==> src/rtl/enc_pkg.sv <==
`default_nettype none
// ============================================================================
// Module      : enc_pkg
// Description : Shared definitions for the matrix-encoder round sequencer:
//               state-memory geometry, index widths, FSM state encoding and
//               a one-hot decode helper.
// Revision    : 1.0 - initial release
// ============================================================================
package enc_pkg;

  localparam int NUM_LINES   = 64;                  // state memory depth
  localparam int LINE_W      = 25;                  // state memory line width
  localparam int ADDR_W      = $clog2(NUM_LINES);   // 6-bit line address
  localparam int STAGE_IDX_W = 3;                   // width of stage_idx
  localparam int ROUND_IDX_W = 5;                   // width of round_idx
  localparam int MAX_STAGES  = 1 << STAGE_IDX_W;    // largest stage count a 3-bit index can address

  typedef enum logic [2:0] {
    ST_IDLE   = 3'd0,
    ST_LAUNCH = 3'd1,
    ST_WAIT   = 3'd2,
    ST_NEXT   = 3'd3,
    ST_FINISH = 3'd4
  } seq_state_e;

  // Decode a stage index into a one-hot vector wide enough for any index;
  // callers size-cast the result down to their own stage count.
  function automatic logic [MAX_STAGES-1:0] onehot(input logic [STAGE_IDX_W-1:0] idx);
    logic [MAX_STAGES-1:0] v;
    v      = '0;
    v[idx] = 1'b1;
    return v;
  endfunction

endpackage
`default_nettype wire

==> src/rtl/enc_round_sequencer_if.sv <==
`default_nettype none
// ============================================================================
// Module      : enc_round_sequencer_if
// Description : Bundle of host handshake, per-stage handshake/memory request
//               and shared memory grant signals around the round sequencer.
//   master : the sequencer (drives busy/done/stage_start/mem_*/status)
//   slave  : the environment (host + stage blocks)
//   start/busy/done          host handshake
//   stage_start/stage_done   per-stage one-hot handshake
//   stage_addr/we/wdata      per-stage memory requests (packed by stage)
//   mem_addr/we/wdata        granted shared memory port
//   round_idx/stage_idx      progress indices
//   proto_err/timeout        sticky status flags
// Revision    : 1.0 - initial release
// ============================================================================
interface enc_round_sequencer_if
  import enc_pkg::*;
#(
  parameter int NUM_STAGES = 5
);
  logic                           start;
  logic                           busy;
  logic                           done;
  logic [NUM_STAGES-1:0]          stage_start;
  logic [NUM_STAGES-1:0]          stage_done;
  logic [NUM_STAGES*ADDR_W-1:0]   stage_addr;
  logic [NUM_STAGES-1:0]          stage_we;
  logic [NUM_STAGES*LINE_W-1:0]   stage_wdata;
  logic [ADDR_W-1:0]              mem_addr;
  logic                           mem_we;
  logic [LINE_W-1:0]              mem_wdata;
  logic [ROUND_IDX_W-1:0]         round_idx;
  logic [STAGE_IDX_W-1:0]         stage_idx;
  logic                           proto_err;
  logic                           timeout;

  modport master (
    input  start, stage_done, stage_addr, stage_we, stage_wdata,
    output busy, done, stage_start, mem_addr, mem_we, mem_wdata,
           round_idx, stage_idx, proto_err, timeout
  );

  modport slave (
    output start, stage_done, stage_addr, stage_we, stage_wdata,
    input  busy, done, stage_start, mem_addr, mem_we, mem_wdata,
           round_idx, stage_idx, proto_err, timeout
  );
endinterface
`default_nettype wire

==> src/rtl/enc_round_sequencer_stage_port_mux.sv <==
`default_nettype none
// ============================================================================
// Module      : stage_port_mux
// Description : Combinational grant of the shared state-memory port to one
//               stage. With grant_valid low, or no stage selected, the port
//               is driven to all zeros so no stray write can occur.
//   stage_sel    in   index of the active stage
//   grant_valid  in   port may be granted this cycle
//   stage_addr   in   per-stage addresses, stage i at [i*ADDR_W +: ADDR_W]
//   stage_we     in   per-stage write enables
//   stage_wdata  in   per-stage write data, stage i at [i*LINE_W +: LINE_W]
//   mem_addr/mem_we/mem_wdata  out  granted memory port
// Revision    : 1.0 - initial release
// ============================================================================
module stage_port_mux
  import enc_pkg::*;
#(
  parameter int NUM_STAGES = 5
) (
  input  logic [STAGE_IDX_W-1:0]        stage_sel,
  input  logic                          grant_valid,
  input  logic [NUM_STAGES*ADDR_W-1:0]  stage_addr,
  input  logic [NUM_STAGES-1:0]         stage_we,
  input  logic [NUM_STAGES*LINE_W-1:0]  stage_wdata,
  output logic [ADDR_W-1:0]             mem_addr,
  output logic                          mem_we,
  output logic [LINE_W-1:0]             mem_wdata
);

  always_comb begin
    mem_addr  = '0;
    mem_we    = 1'b0;
    mem_wdata = '0;
    for (int i = 0; i < NUM_STAGES; i++) begin
      if (grant_valid && (int'(stage_sel) == i)) begin
        mem_addr  = stage_addr[i*ADDR_W +: ADDR_W];
        mem_we    = stage_we[i];
        mem_wdata = stage_wdata[i*LINE_W +: LINE_W];
      end
    end
  end

endmodule
`default_nettype wire

==> src/rtl/enc_round_sequencer.sv <==
`default_nettype none
// ============================================================================
// Module      : enc_round_sequencer
// Description : Top-level scheduler for the matrix encoder. Launches each
//               stage block in order with a one-cycle start pulse, waits for
//               its done, and repeats for NUM_ROUNDS rounds. The shared
//               state memory port is granted to the active stage only.
//   clk  in   clock, rising edge
//   rst  in   synchronous active-low reset
//   bus  master side of enc_round_sequencer_if (host handshake, stage
//        handshakes, memory grant, indices and status flags)
// Build option: define STAGE_TIMEOUT_EN to add a per-stage watchdog that
//               aborts a stuck stage after TIMEOUT_CYCLES WAIT cycles and
//               raises the sticky timeout flag.
// Revision    : 1.0 - initial release
// ============================================================================
module enc_round_sequencer
  import enc_pkg::*;
#(
  parameter int NUM_STAGES     = 5,
  parameter int NUM_ROUNDS     = 24,
  parameter int TIMEOUT_CYCLES = 256
) (
  input  logic                   clk,
  input  logic                   rst,
  enc_round_sequencer_if.master  bus
);

  seq_state_e               state_q, state_d;
  logic [STAGE_IDX_W-1:0]   stage_idx_q, stage_idx_d;
  logic [ROUND_IDX_W-1:0]   round_idx_q, round_idx_d;
  logic                     busy_q, busy_d;
  logic                     done_q, done_d;
  logic                     proto_err_q, proto_err_d;
  logic                     timeout_q, timeout_d;
  logic [NUM_STAGES-1:0]    stage_start_q, stage_start_d;

  logic [NUM_STAGES-1:0]    active_mask;
  logic                     active_done;
  logic                     wd_expired;
  logic                     grant_valid;

  assign active_mask = NUM_STAGES'(onehot(stage_idx_q));
  assign active_done = |(bus.stage_done & active_mask);
  assign grant_valid = (state_q == ST_LAUNCH) || (state_q == ST_WAIT);

`ifdef STAGE_TIMEOUT_EN
  localparam int WD_W = (TIMEOUT_CYCLES > 2) ? $clog2(TIMEOUT_CYCLES) : 1;

  logic [WD_W-1:0] wd_cnt_q, wd_cnt_d;

  // Counter reads 0 in the first WAIT cycle, so expiry lands on the
  // TIMEOUT_CYCLES-th WAIT cycle.
  assign wd_expired = (state_q == ST_WAIT) && (wd_cnt_q == WD_W'(TIMEOUT_CYCLES - 1));

  always_comb begin
    wd_cnt_d = wd_cnt_q;
    if (state_q == ST_LAUNCH) begin
      wd_cnt_d = '0;
    end else if ((state_q == ST_WAIT) && !wd_expired) begin
      wd_cnt_d = wd_cnt_q + 1'b1;
    end
  end

  always_ff @(posedge clk) begin
    if (!rst) begin
      wd_cnt_q <= '0;
    end else begin
      wd_cnt_q <= wd_cnt_d;
    end
  end
`else
  assign wd_expired = 1'b0;
`endif

  always_comb begin
    state_d     = state_q;
    stage_idx_d = stage_idx_q;
    round_idx_d = round_idx_q;
    proto_err_d = proto_err_q;
    timeout_d   = timeout_q;

    // Any done from a stage other than the active one is a protocol error.
    // It is only flagged; sequencing carries on regardless.
    if (busy_q && |(bus.stage_done & ~active_mask)) begin
      proto_err_d = 1'b1;
    end

    case (state_q)
      ST_IDLE: begin
        if (bus.start) begin
          state_d     = ST_LAUNCH;
          stage_idx_d = '0;
          round_idx_d = '0;
          proto_err_d = 1'b0;
          timeout_d   = 1'b0;
        end
      end
      ST_LAUNCH: begin
        state_d = ST_WAIT;
      end
      ST_WAIT: begin
        // A done arriving on the expiry cycle takes precedence.
        if (active_done) begin
          state_d = ST_NEXT;
        end else if (wd_expired) begin
          timeout_d = 1'b1;
          state_d   = ST_FINISH;
        end
      end
      ST_NEXT: begin
        if (stage_idx_q == STAGE_IDX_W'(NUM_STAGES - 1)) begin
          stage_idx_d = '0;
          if (round_idx_q == ROUND_IDX_W'(NUM_ROUNDS - 1)) begin
            state_d = ST_FINISH;
          end else begin
            round_idx_d = round_idx_q + 1'b1;
            state_d     = ST_LAUNCH;
          end
        end else begin
          stage_idx_d = stage_idx_q + 1'b1;
          state_d     = ST_LAUNCH;
        end
      end
      ST_FINISH: begin
        state_d = ST_IDLE;
      end
      default: begin
        state_d = ST_IDLE;
      end
    endcase

    // Outputs are decoded from the next state so that, once registered,
    // they line up exactly with the state they describe.
    busy_d        = (state_d != ST_IDLE);
    done_d        = (state_d == ST_FINISH);
    stage_start_d = (state_d == ST_LAUNCH) ? NUM_STAGES'(onehot(stage_idx_d)) : '0;
  end

  always_ff @(posedge clk) begin
    if (!rst) begin
      state_q       <= ST_IDLE;
      stage_idx_q   <= '0;
      round_idx_q   <= '0;
      busy_q        <= 1'b0;
      done_q        <= 1'b0;
      stage_start_q <= '0;
      proto_err_q   <= 1'b0;
      timeout_q     <= 1'b0;
    end else begin
      state_q       <= state_d;
      stage_idx_q   <= stage_idx_d;
      round_idx_q   <= round_idx_d;
      busy_q        <= busy_d;
      done_q        <= done_d;
      stage_start_q <= stage_start_d;
      proto_err_q   <= proto_err_d;
      timeout_q     <= timeout_d;
    end
  end

  stage_port_mux #(
    .NUM_STAGES (NUM_STAGES)
  ) u_stage_port_mux (
    .stage_sel   (stage_idx_q),
    .grant_valid (grant_valid),
    .stage_addr  (bus.stage_addr),
    .stage_we    (bus.stage_we),
    .stage_wdata (bus.stage_wdata),
    .mem_addr    (bus.mem_addr),
    .mem_we      (bus.mem_we),
    .mem_wdata   (bus.mem_wdata)
  );

  assign bus.busy        = busy_q;
  assign bus.done        = done_q;
  assign bus.stage_start = stage_start_q;
  assign bus.round_idx   = round_idx_q;
  assign bus.stage_idx   = stage_idx_q;
  assign bus.proto_err   = proto_err_q;
  assign bus.timeout     = timeout_q;

endmodule
`default_nettype wire

==> src/flat_wrapper.sv <==
// flat-port wrapper written by rule: the top's interface ports become plain ports
module enc_round_sequencer_flat import enc_pkg::*;
#(
  parameter int NUM_STAGES     = 5,
  parameter int NUM_ROUNDS     = 24,
  parameter int TIMEOUT_CYCLES = 256
)
  (clk, rst, bus_start, bus_stage_done, bus_stage_addr, bus_stage_we, bus_stage_wdata, bus_busy, bus_done, bus_stage_start, bus_mem_addr, bus_mem_we, bus_mem_wdata, bus_round_idx, bus_stage_idx, bus_proto_err, bus_timeout);
  enc_round_sequencer_if #(.NUM_STAGES(NUM_STAGES)) bus_i ();
  input  logic clk;
  input  logic rst;
  input wire logic [$bits(bus_i.start)-1:0] bus_start;
  input wire logic [$bits(bus_i.stage_done)-1:0] bus_stage_done;
  input wire logic [$bits(bus_i.stage_addr)-1:0] bus_stage_addr;
  input wire logic [$bits(bus_i.stage_we)-1:0] bus_stage_we;
  input wire logic [$bits(bus_i.stage_wdata)-1:0] bus_stage_wdata;
  output wire logic [$bits(bus_i.busy)-1:0] bus_busy;
  output wire logic [$bits(bus_i.done)-1:0] bus_done;
  output wire logic [$bits(bus_i.stage_start)-1:0] bus_stage_start;
  output wire logic [$bits(bus_i.mem_addr)-1:0] bus_mem_addr;
  output wire logic [$bits(bus_i.mem_we)-1:0] bus_mem_we;
  output wire logic [$bits(bus_i.mem_wdata)-1:0] bus_mem_wdata;
  output wire logic [$bits(bus_i.round_idx)-1:0] bus_round_idx;
  output wire logic [$bits(bus_i.stage_idx)-1:0] bus_stage_idx;
  output wire logic [$bits(bus_i.proto_err)-1:0] bus_proto_err;
  output wire logic [$bits(bus_i.timeout)-1:0] bus_timeout;
  assign bus_i.start = bus_start;
  assign bus_i.stage_done = bus_stage_done;
  assign bus_i.stage_addr = bus_stage_addr;
  assign bus_i.stage_we = bus_stage_we;
  assign bus_i.stage_wdata = bus_stage_wdata;
  assign bus_busy = bus_i.busy;
  assign bus_done = bus_i.done;
  assign bus_stage_start = bus_i.stage_start;
  assign bus_mem_addr = bus_i.mem_addr;
  assign bus_mem_we = bus_i.mem_we;
  assign bus_mem_wdata = bus_i.mem_wdata;
  assign bus_round_idx = bus_i.round_idx;
  assign bus_stage_idx = bus_i.stage_idx;
  assign bus_proto_err = bus_i.proto_err;
  assign bus_timeout = bus_i.timeout;
  enc_round_sequencer #(.NUM_STAGES(NUM_STAGES), .NUM_ROUNDS(NUM_ROUNDS), .TIMEOUT_CYCLES(TIMEOUT_CYCLES)) u_core (.clk(clk), .rst(rst), .bus(bus_i));
endmodule
==> config.mk <==
export PLATFORM = ihp-sg13g2
export DESIGN_NAME = enc_round_sequencer_flat
export DESIGN_NICKNAME = d
export VERILOG_FILES = /design/src/rtl/enc_pkg.sv /design/src/rtl/enc_round_sequencer_if.sv /design/src/rtl/enc_round_sequencer_stage_port_mux.sv /design/src/rtl/enc_round_sequencer.sv /design/src/flat_wrapper.sv
export SDC_FILE = /design/constraint.sdc
export NUM_CORES = 1
export LEC_CHECK = 0
export ABC_CLOCK_PERIOD_IN_PS = 3620
export BUFFER_PORTS_ARGS = -buffer_cell sg13g2_buf_2
export CORE_MARGIN = 25
export CORE_UTILIZATION = 49
export CTS_BUF_LIST = sg13g2_buf_8
export CTS_CLUSTER_DIAMETER = 80
export CTS_CLUSTER_SIZE = 5
export DETAILED_ROUTE_END_ITERATION = 10
export PLACE_DENSITY = 0.95
export SLEW_MARGIN = 0
export SYNTH_ARGS = -nofsm -noshare
export SYNTH_HDL_FRONTEND = slang
export SYNTH_HIERARCHICAL = 1
export SYNTH_SLANG_ARGS = --single-unit
==> constraint.sdc <==
create_clock -name clk -period 3.62 [get_ports clk]
set_input_delay 0.724 -clock clk [delete_from_list [all_inputs] [get_ports clk]]
set_output_delay 0.724 -clock clk [all_outputs]
set_load 0.005 [all_outputs]
==> results of run 1 <==
[registers in the layout (all words and copies together) (netlist names)]
signal,count
u_core/bus.proto_err,1
u_core/bus.stage_start,5
u_core/bus.stage_idx,3
u_core/state_q,3
u_core/bus.busy,1
u_core/bus.round_idx,5
[through the flow]
stage	setup slack, ns	area [sq um]	power, W
5_1_grt	0.954	6990	0.000741
4_1_cts	1.16	6990	0.000705
3_3_place_gp	1.41	6860	0.000532
3_5_place_dp	1.32	6860	0.000544
6_report	1.15	6990	0.000705
2_1_floorplan	1.86	4950	0.000415
[layer usage]
| layer | up-vias | wire [um] | track usage (%) |
|---|---|---|---|
| Metal5 | - | 11 | 0 |
| Metal2 | 1715 | 9770 | 29.8 |
| Metal4 | 2 | 1310 | 0.606 |
| Metal3 | 240 | 7710 | 15.3 |
| Metal1 | 1858 | - | - |
[layout by cell type, fill, tap and decap left out, drive strengths merged, types with 12 or more instances in the layout]
master | Yosys | final
buf | 38 | 272
dfrbpq | 18 | 18
nand3 | 94 | 94
a21oi | 14 | 14
nand4 | 18 | 18
a21o | 12 | 12
nand3b | 39 | 39
tiehi | 1 | 18
nor2 | 19 | 19
mux2 | 56 | 56
[worst max path at each step]
stage / startpoint / end / slack (ns) / depth (start not counted)
global placement: u_core/state_q[0] / bus_mem_wdata[13] / 1.41 / 10
global route: u_core/state_q[0] / bus_mem_wdata[21] / 0.95 / 10
detailed placement: u_core/state_q[0] / bus_mem_wdata[17] / 1.32 / 10
CTS: u_core/state_q[0] / bus_mem_wdata[17] / 1.16 / 10
finish: u_core/state_q[0] / bus_mem_wdata[17] / 1.15 / 10
floorplan: u_core/state_q[0] / bus_mem_addr[2] / 1.86 / 9
[where the power goes]
group	total, W	internal [W]	switching (W)
Sequential	0.000284	0.000279	0.00000477
Combinational	0.000262	0.000128	0.000134
Clock	0.000159	0.000103	0.0000557
[cell families (layout without fill, tap and decap cells)]
group / Yosys count / count (layout)
muxes: 56 / 56
AOI/OAI and AO/OA: 41 / 41
other: 2 / 19
and+or+nand+nor: 202 / 202
xor gates and xnor gates: 1 / 1
DFF: 18 / 18
buffers and inverters: 46 / 282
[worst max-delay path, delay by kind of cell, from the launching register on]
| kind | cells | cell delay (ns) |
|---|---|---|
| and+or+nand+nor | 4 | 0.48 |
| xor gates and xnor gates | 1 | 0.10 |
| DFF | 1 | 0.27 |
| buffers and inverters | 5 | 0.75 |
[cell type report]
class / instances / share of cell area [%]
inverters: 8 / 0.623
clock inverters: 2 / 0.156
flip-flops and latches: 18 / 12.6
multi-input cells: 300 / 49.6
clock buffers: 5 / 1.69
repair buffers: 267 / 33.3
tie cells: 19 / 1.97
==> metrics.csv, run 1 <==
stage,metric,value,unit
status,run status,finished clean,
logic_synthesis,Synth Flop Type,dfrbpq_1,
clock_network,Hold Buf Count CTS,0,
routing,Initial DRC Count,406,
setup_path,RR Endpoint,u_core/bus.stage_start[1],
routing,Post-Route WL,18800,um
pwr,Leakage,191,nW
floorplan,die width,149,um
setup_path,WP data required,2.90,ns
finish,FF+latch area,882,sq um
logic_synthesis,Compound-Gate Fraction of Synth Area,8.87,%
global_routing,GRT Total Usage,11.0,%
floorplan,die area,22300,sq um
logic_synthesis,post-synthesis mux area share,21.0,%
finish,fraction of layout cells with a size suffix above 1,36.5,%
finish,area delta synth->final,44.8,%
logic_synthesis,top cell type's share of synthesized area,21.0,%
setup_path,Critical Path Start Type,flop,
clock_network,CTS Sinks,18,
timing,total negative slack,0,ns
setup_path,CP peak stage delay,0.27,ns
clock_network,CTS Buffer Depth,2,
logic_synthesis,Yosys warning count,5,
placed_design,placed insts,612,
clock_network,CTS tree,built,
global_routing,first-pass GRT wire length,26800,um
setup_path,FF-to-FF path depth,7,
floorplan,Initial Util,51.9,%
timing,max-fanout violation count,0,
clock_network,Resized cells post-CTS,0,
clock_network,H-tree Lvls,2,
floorplan,Site Rows,25,
logic_synthesis,synthesized area per cell,13.2,sq um
timing,minimum clock period,2.47,ns
setup_path,maximum fanout along the worst path,8,
timing,fmax,405,MHz
setup_path,CP arrival,1.74,ns
logic_synthesis,simple-gate area share of the yosys netlist,41.7,%
setup_path,crit path capture type,primary output,
placed_design,I/O Buffers,215,
clock_network,CTS buffer count,5,
hold_path,hold path startpoint,u_core/bus.busy,
hold_path,hold crit path type,flop to flop,
run,Max-Cap Viols,0,
setup_path,critical path class,flop to primary output,
setup_path,CP Cell Sequence,xnor2_1 > or2_1 > inv_1 > nor2b_1 > buf_1 > buf_1 > buf_1 > nand3_1 > nand3_1 > buf_2,
floorplan,I/O pin count,217,
finish,Layout Cells excl Fill,619,
floorplan,tap cells,0,
clock_network,clock latency on the worst-skew pair,0.14,ns
timing,final slew viol count,0,
pwr,Peak VDD IR,1.92,mV
timing,worst clock skew,0.00284,ns
logic_synthesis,Synth Register Bits,18,
pwr,PwrDens,101,nW/um^2
timing,"Hold Violations, Final",0,
floorplan,Core ar.,9300,sq um
timing,max_slew headroom,87.1,%
routing,DRC,0,
finish,Nets,787,
placed_design,GPL Wtd Cong,0.651,
logic_synthesis,most numerous cell in the Yosys netlist,nand3_1,
finish,Fillers,451,
logic_synthesis,synthesized area,4830,sq um
timing,worst-margin pin slew,0.323,ns
global_routing,largest net degree at the start of global routing,9,
logic_synthesis,sequential-to-total area share from yosys stat,18.3,%
finish,"Core Util, Final",75.2,%
routing,drt first pass iters,5,
setup_path,"setup slack, reg-to-reg",2.09,ns
logic_synthesis,combinational family with the most area after synthesis,simple AND/OR/NAND/NOR gates,
setup_path,Critical Path Slowest Stage Cell,dfrbpq_1,
clock_network,"Clk pin slew, worst setup/hold paths",0.03,ns
hold_path,WHS Endpoint,u_core/bus.proto_err,
logic_synthesis,Synth Instances,366,
finish,n_diodes,0,
logic_synthesis,leading area contributor after synthesis,mux2_1,
logic_synthesis,XOR/XNOR Fraction of Synth Area,0.301,%
finish,area of the multi-input gates,3470,sq um
global_routing,initial antenna violation count,0,
timing,final setup vio count,0,
timing,Final Cycle Share,68.2,%
clock_network,Post CTS Setup Buffer Count,0,
setup_path,cell repeated most along the worst path,buf_1,
logic_synthesis,"top cells by count, synth","nand3_1, mux2_1, nand3b_1",
hold_path,Hold Crit Depth,2,
logic_synthesis,Synth cell types,31,
clock_network,Root Driver,buf_8,
global_routing,vias in the first global route,3604,
timing,hold slack final,0.315,ns
global_routing,total gr overflow,0,
routing,Vias/cell,6.16,
logic_synthesis,largest cells by area after synthesis,"mux2_1, dfrbpq_1, nand3_1",
setup_path,Reg2Reg Launch Point,u_core/bus.stage_idx[2],
floorplan,Die Y,149,um
timing,RSZ-0062 raised after global routing,false,
routing,via count of the routed design,3815,
placed_design,Post-DP HPWL,17000,um
routing,Avg WL per Cell,30.4,um
routing,post-route ant nets,0,
(Power assumes the default switching activity.)
==> inputs of run 2 (changes only) <==
ABC_AREA = 1   (was default)
ABC_CLOCK_PERIOD_IN_PS = 2400   (was 3620)
CORE_UTILIZATION = 46   (was 49)
clock period = 2.4 ns   (was 3.62 ns; I/O delays follow)
==> run 2 against run 1 <==
Compared with the run above: clock power rose by 49%; routed wire length rose by 3.1%; final area fell by 0.62%; sequential power rose by 49%; flip-flop and latch count did not move; critical path type unchanged; highest routed layer unchanged.
==> metrics.csv, run 2 <==
stage,metric,value,unit,change
status,run status,finished clean,,
hold_path,hold crit path type,flop to flop,,
routing,Vias/cell,5.45,,-12%
setup_path,CP arrival,1.69,ns,-0.05 ns
placed_design,Post-DP HPWL,17300,um,+2.3%
setup_path,WP data required,1.92,ns,-0.98 ns
logic_synthesis,sequential-to-total area share from yosys stat,18.1,%,-0.18 points
floorplan,tap cells,0,,unchanged
clock_network,"Clk pin slew, worst setup/hold paths",0.03,ns,about the same
global_routing,first-pass GRT wire length,28000,um,+4.2%
setup_path,Critical Path Start Type,flop,,
timing,final slew viol count,0,,unchanged
global_routing,GRT Total Usage,10.8,%,-0.21 points
global_routing,largest net degree at the start of global routing,9,,unchanged
logic_synthesis,synthesized area per cell,9.97,sq um,-24%
floorplan,die area,23400,sq um,+5.0%
setup_path,crit path capture type,primary output,,
timing,worst clock skew,0.00236,ns,-0.000475 ns
setup_path,critical path class,flop to primary output,,
logic_synthesis,synthesized area,4880,sq um,+1.0%
logic_synthesis,leading area contributor after synthesis,dfrbpq_1,,
routing,post-route ant nets,0,,unchanged
logic_synthesis,"top cells by count, synth","nand2_1, nand3_1, nor2_1, nor2b_1, inv_1",,
routing,via count of the routed design,4014,,+5.2%
finish,FF+latch area,882,sq um,unchanged
timing,fmax,462,MHz,
logic_synthesis,Synth Register Bits,18,,unchanged
placed_design,GPL Wtd Cong,0.680,,+4.5%
timing,total negative slack,0,ns,unchanged
setup_path,cell repeated most along the worst path,buf_1,,
pwr,Peak VDD IR,2.64,mV,+38%
timing,minimum clock period,2.17,ns,
floorplan,Site Rows,26,,+4.0%
logic_synthesis,Yosys warning count,5,,unchanged
clock_network,Resized cells post-CTS,0,,unchanged
timing,final setup vio count,0,,unchanged
pwr,final total power,0.000979,W,+39%
routing,Initial DRC Count,436,,+7.4%
setup_path,CP Cell Sequence,nor2_1 > nand3b_1 > inv_1 > inv_2 > nor2_2 > buf_1 > buf_1 > buf_1 > nand3_1 > nand2_1 > nor2_1 > nand2_1 > buf_2,,
floorplan,Core ar.,10000,sq um,+8.1%
timing,max-fanout violation count,0,,unchanged
routing,DRC,0,,unchanged
global_routing,vias in the first global route,3757,,+4.2%
clock_network,CTS Buffer Depth,2,,unchanged
floorplan,I/O pin count,217,,unchanged
setup_path,crit path from,u_core/state_q[0],,
global_routing,initial antenna violation count,0,,unchanged
finish,fraction of layout cells with a size suffix above 1,32.6,%,-3.9 points
finish,Nets,905,,+15%
clock_network,CTS buffer count,5,,unchanged
clock_network,CTS tree,built,,
timing,RSZ-0062 raised after global routing,false,,
finish,"commonest non-fill, non-tap cell in the layout",buf_2,,
clock_network,clock latency on the worst-skew pair,0.14,ns,about the same
clock_network,Hold Buf Count CTS,0,,unchanged
logic_synthesis,most numerous cell in the Yosys netlist,nand2_1,,
clock_network,CTS Sinks,18,,unchanged
finish,Fillers,553,,+23%
timing,"Hold Violations, Final",0,,unchanged
pwr,PwrDens,141,nW/um^2,+40%
clock_network,H-tree Lvls,2,,unchanged
floorplan,Initial Util,48.5,%,-3.4 points
timing,max_slew headroom,87.1,%,about the same
floorplan,Die Y,153,um,+2.5%
setup_path,Critical Path Slowest Stage Cell,dfrbpq_1,,
logic_synthesis,Synth Instances,489,,+34%
clock_network,Post CTS Setup Buffer Count,0,,unchanged
setup_path,CP peak stage delay,0.22,ns,-0.05 ns
finish,area of the multi-input gates,3250,sq um,-6.5%
finish,area delta synth->final,42.4,%,
logic_synthesis,top cell type's share of synthesized area,18.1,%,-3.0 points
setup_path,"delay-heaviest family, CP",buffers and inverters,,
timing,Final Cycle Share,90.2,%,
hold_path,hold path startpoint,u_core/bus.proto_err,,
placed_design,I/O Buffers,215,,unchanged
routing,Avg WL per Cell,26.3,um,-13%
setup_path,Reg2Reg Launch Point,u_core/bus.stage_idx[1],,
pwr,Leakage,236,nW,+23%
setup_path,maximum fanout along the worst path,8,,unchanged
floorplan,die width,153,um,+2.5%
global_routing,total gr overflow,0,,unchanged
timing,worst-margin pin slew,0.324,ns,+0.000828 ns
run,Max-Cap Viols,0,,unchanged
finish,"commonest non-fill, non-tap cells in the layout","buf_2, nand2_1, nand3_1",,
routing,Post-Route WL,19400,um,+3.1%
finish,"Core Util, Final",69.1,%,-6.0 points
setup_path,crit path buf inv count,6,,+1
logic_synthesis,Synth Flop Type,dfrbpq_1,,
clock_network,Root Driver,buf_8,,
routing,drt first pass iters,5,,unchanged
finish,n_diodes,0,,unchanged
logic_synthesis,Synth cell types,26,,-16%
logic_synthesis,largest cells by area after synthesis,"dfrbpq_1, nand3_1, nand2_1",,
## run 2: cell type report
cell class                      count  area share (%)
Clock buffer                        5            1.70
Clock inverter                      2           0.157
Inverter                           55            4.47
Multi-Input combinational cell    383            46.7
Sequential cell                    18            12.7
Tie cell                           19            1.98
Timing Repair Buffer              255            32.3
## run 2: path summary, 6_finish.rpt
path	end	slack, ns	cells after the start
max reg2reg	u_core/bus.round_idx[1]	0.88	10
min reg2reg	u_core/bus.proto_err	0.29	2
max	bus_mem_wdata[10]	0.23	13
min	u_core/bus.proto_err	0.29	2
## run 2: worst reg2reg max path, stage by stage (launching register included)
cell,delay (ns)
dfrbpq_1,0.25
buf_1,0.16
buf_1,0.16
nor2_2,0.13
nand2_2,0.10
inv_2,0.06
nand3_1,0.21
nand2_2,0.11
and2_1,0.12
nor2_1,0.04
nor2b_2,0.05
## run 2: cells by family after synthesis
family	after synthesis	share of synthesized area (%)
simple gates	360	62.0
flops	18	18.1
xor+xnor	2	0.595
buf+inv	86	15.1
compound gates	21	3.98
other cells	2	0.298
## run 2: metrics by stage
| stage | setup WS, ns | hold WS [ns] | instance area, sq um | cells |
|---|---|---|---|---|
| floorplan | 0.970 | 0.269 | 5000 | 506 |
| global placement | 0.510 | 0.277 | 6820 | 730 |
| detailed placement | 0.407 | 0.284 | 6820 | 730 |
| CTS | 0.249 | 0.291 | 6950 | 737 |
| global route | 0.0357 | 0.304 | 6950 | 737 |
| finish | 0.235 | 0.290 | 6950 | 737 |
## run 2: power by group
part           total (W)  switching (W)  internal [W]
Clock           0.000237      0.0000812      0.000156
Sequential      0.000424     0.00000435      0.000420
Combinational   0.000318       0.000150      0.000168
## run 2: metal layers
layer	wire length, um	track usage [%]
Metal5	12	0
Metal4	1300	0.693
Metal3	8480	16.3
Metal2	9600	27.4
==> inputs of run 3 (changes only) <==
CORE_MARGIN = 24   (was 25)
PLACE_DENSITY = 0.85   (was 0.95)
==> run 3 against run 2 <==
Compared with the run above: die area down 2.6%; largest power group unchanged; sequential share of layout area hardly changed; largest cell class unchanged; setup slack improved by 0.047 ns; clock power is essentially flat.
==> metrics.csv, run 3 (same netlist as run 2, synthesis figures left out) <==
stage,metric,value,unit,change
routing,Vias/cell,5.40,,-0.88%
timing,Final Cycle Share,88.3,%,-1.9 points
routing,Post-Route WL,18800,um,-3.2%
timing,total negative slack,0,ns,unchanged
timing,max_slew headroom,91.4,%,+4.3 points
global_routing,GRT Total Usage,10.4,%,-0.32 points
clock_network,clock latency on the worst-skew pair,0.14,ns,about the same
setup_path,Critical Path Slowest Stage Cell,dfrbpq_1,,
global_routing,largest net degree at the start of global routing,9,,unchanged
pwr,Leakage,228,nW,-3.4%
timing,worst clock skew,0.00166,ns,-0.000705 ns
routing,Initial DRC Count,340,,-22%
finish,Nets,908,,+0.33%
placed_design,GPL Wtd Cong,0.653,,-4.1%
hold_path,hold path startpoint,u_core/bus.proto_err,,
finish,n_diodes,0,,unchanged
finish,FF+latch area,882,sq um,unchanged
pwr,Switching Share,23.6,%,-0.45 points
clock_network,CTS buffer count,5,,unchanged
clock_network,Root Driver,buf_8,,
clock_network,CTS Sinks,18,,unchanged
finish,fraction of layout cells with a size suffix above 1,32.4,%,-0.13 points
pwr,sequential share of power,43.5,%,+0.2 points
floorplan,die width,151,um,-1.3%
hold_path,hold crit path type,flop to flop,,
floorplan,tap cells,0,,unchanged
floorplan,die area,22800,sq um,-2.6%
finish,Fillers,598,,+8.1%
placed_design,Area after DPL,6840,sq um,+0.32%
clock_network,"Clk pin slew, worst setup/hold paths",0.03,ns,about the same
setup_path,crit path capture type,primary output,,
finish,area delta synth->final,42.9,%,
run,Max-Cap Viols,0,,unchanged
routing,post-route ant nets,0,,unchanged
floorplan,Initial Util,48.3,%,-0.23 points
routing,DRC,0,,unchanged
finish,"commonest non-fill, non-tap cells in the layout","buf_2, nand2_1, nand3_1",,
floorplan,Core ar.,10100,sq um,+0.47%
clock_network,H-tree Lvls,2,,unchanged
timing,final setup vio count,0,,unchanged
setup_path,CP peak stage delay,0.21,ns,about the same
clock_network,Hold Buf Count CTS,0,,unchanged
timing,fmax,472,MHz,+2.2%
timing,final slew viol count,0,,unchanged
pwr,P_int,0.000744,W,+0.12%
clock_network,Post CTS Setup Buffer Count,0,,unchanged
status,run status,finished clean,,
timing,max-fanout violation count,0,,unchanged
pwr,Net Switching,0.000230,W,-2.3%
setup_path,WP data required,1.92,ns,about the same
timing,minimum clock period,2.12,ns,-0.0466 ns
setup_path,Critical Path Start Type,flop,,
finish,"commonest non-fill, non-tap cell in the layout",buf_2,,
floorplan,Die Y,151,um,-1.3%
setup_path,Reg2Reg Launch Point,u_core/bus.stage_idx[1],,
global_routing,first-pass GRT wire length,26600,um,-4.8%
placed_design,Post-DP HPWL,16800,um,-3.0%
global_routing,vias in the first global route,3762,,+0.13%
routing,Avg WL per Cell,25.4,um,-3.5%
finish,area of the multi-input gates,3250,sq um,unchanged
setup_path,critical path class,flop to primary output,,
floorplan,Site Rows,26,,unchanged
routing,via count of the routed design,3995,,-0.47%
setup_path,crit path from,u_core/state_q[0],,
setup_path,CP arrival,1.64,ns,-0.05 ns
setup_path,crit path buf inv count,6,,unchanged
pwr,PwrDens,140,nW/um^2,-0.78%
setup_path,CP Cell Sequence,nor2_1 > nand3b_1 > inv_1 > inv_2 > nor2_2 > buf_1 > buf_1 > buf_1 > nand3_1 > nand2_1 > nor2_1 > nand2_1 > buf_2,,
routing,drt first pass iters,4,,-1
clock_network,CTS tree,built,,
pwr,power share of the clock group,24.1,%,about the same
timing,worst-margin pin slew,0.216,ns,-0.109 ns
timing,RSZ-0062 raised after global routing,false,,
setup_path,maximum fanout along the worst path,8,,unchanged
clock_network,CTS Buffer Depth,2,,unchanged
clock_network,Resized cells post-CTS,0,,unchanged
finish,post-route cell area,6970,sq um,+0.31%
global_routing,initial antenna violation count,0,,unchanged
global_routing,total gr overflow,0,,unchanged
pwr,combinational power share,32.4,%,about the same
setup_path,"delay-heaviest family, CP",buffers and inverters,,
setup_path,cell repeated most along the worst path,buf_1,,
pwr,Peak VDD IR,1.93,mV,-27%
floorplan,I/O pin count,217,,unchanged
placed_design,I/O Buffers,215,,unchanged
timing,"Hold Violations, Final",0,,unchanged
[run 3: final timing paths]
check / endpoint / cells after the start / slack (ns)
setup reg to reg: u_core/bus.stage_start[1] / 11 / 1.01
hold reg to reg: u_core/bus.proto_err / 2 / 0.30
setup / recovery: bus_mem_wdata[11] / 13 / 0.28
hold / removal: u_core/bus.proto_err / 2 / 0.30
[run 3: power by group through the flow]
stage / Sequential, W / Combinational [W] / Clock [W]
6_report: 0.000424 / 0.000316 / 0.000235
5_1_grt: 0.000424 / 0.000347 / 0.000254
4_1_cts: 0.000424 / 0.000313 / 0.000238
3_5_place_dp: 0.000427 / 0.000311 / 0
3_3_place_gp: 0.000426 / 0.000305 / 0
2_1_floorplan: 0.000427 / 0.000155 / 0
[run 3: layout make-up]
type	count	share of cell area, %
repair buffers	258	32.5
tie cells	19	1.98
clock inverters	2	0.156
multi-input cells	383	46.6
flip-flops and latches	18	12.7
clock buffers	5	1.69
inverters	55	4.45
[run 3: metrics by stage]
stage	util [%]	hold WS, ns	total power (W)	worst slack, ns	std cells
finish	69.0	0.300	0.000974	0.281	740
CTS	69.0	0.298	0.000974	0.300	740
detailed placement	67.8	0.291	0.000738	0.487	733
floorplan	-	0.269	0.000582	0.970	506
global placement	67.8	0.279	0.000731	0.518	733
global route	69.0	0.335	0.00102	0.134	740
[run 3: tightest hold or removal path: cells and delay by family, from the launching register on]
kind	cells	cell delay [ns]
simple gates	1	0.04
flops	1	0.17
compound gates	1	0.06
[run 3: routing by layer]
| layer | wire [um] | global-route usage (%) |
|---|---|---|
| Metal5 | 0 | 0 |
| Metal4 | 788 | 0.185 |
| Metal3 | 8590 | 16.5 |
| Metal2 | 9400 | 26.2 |
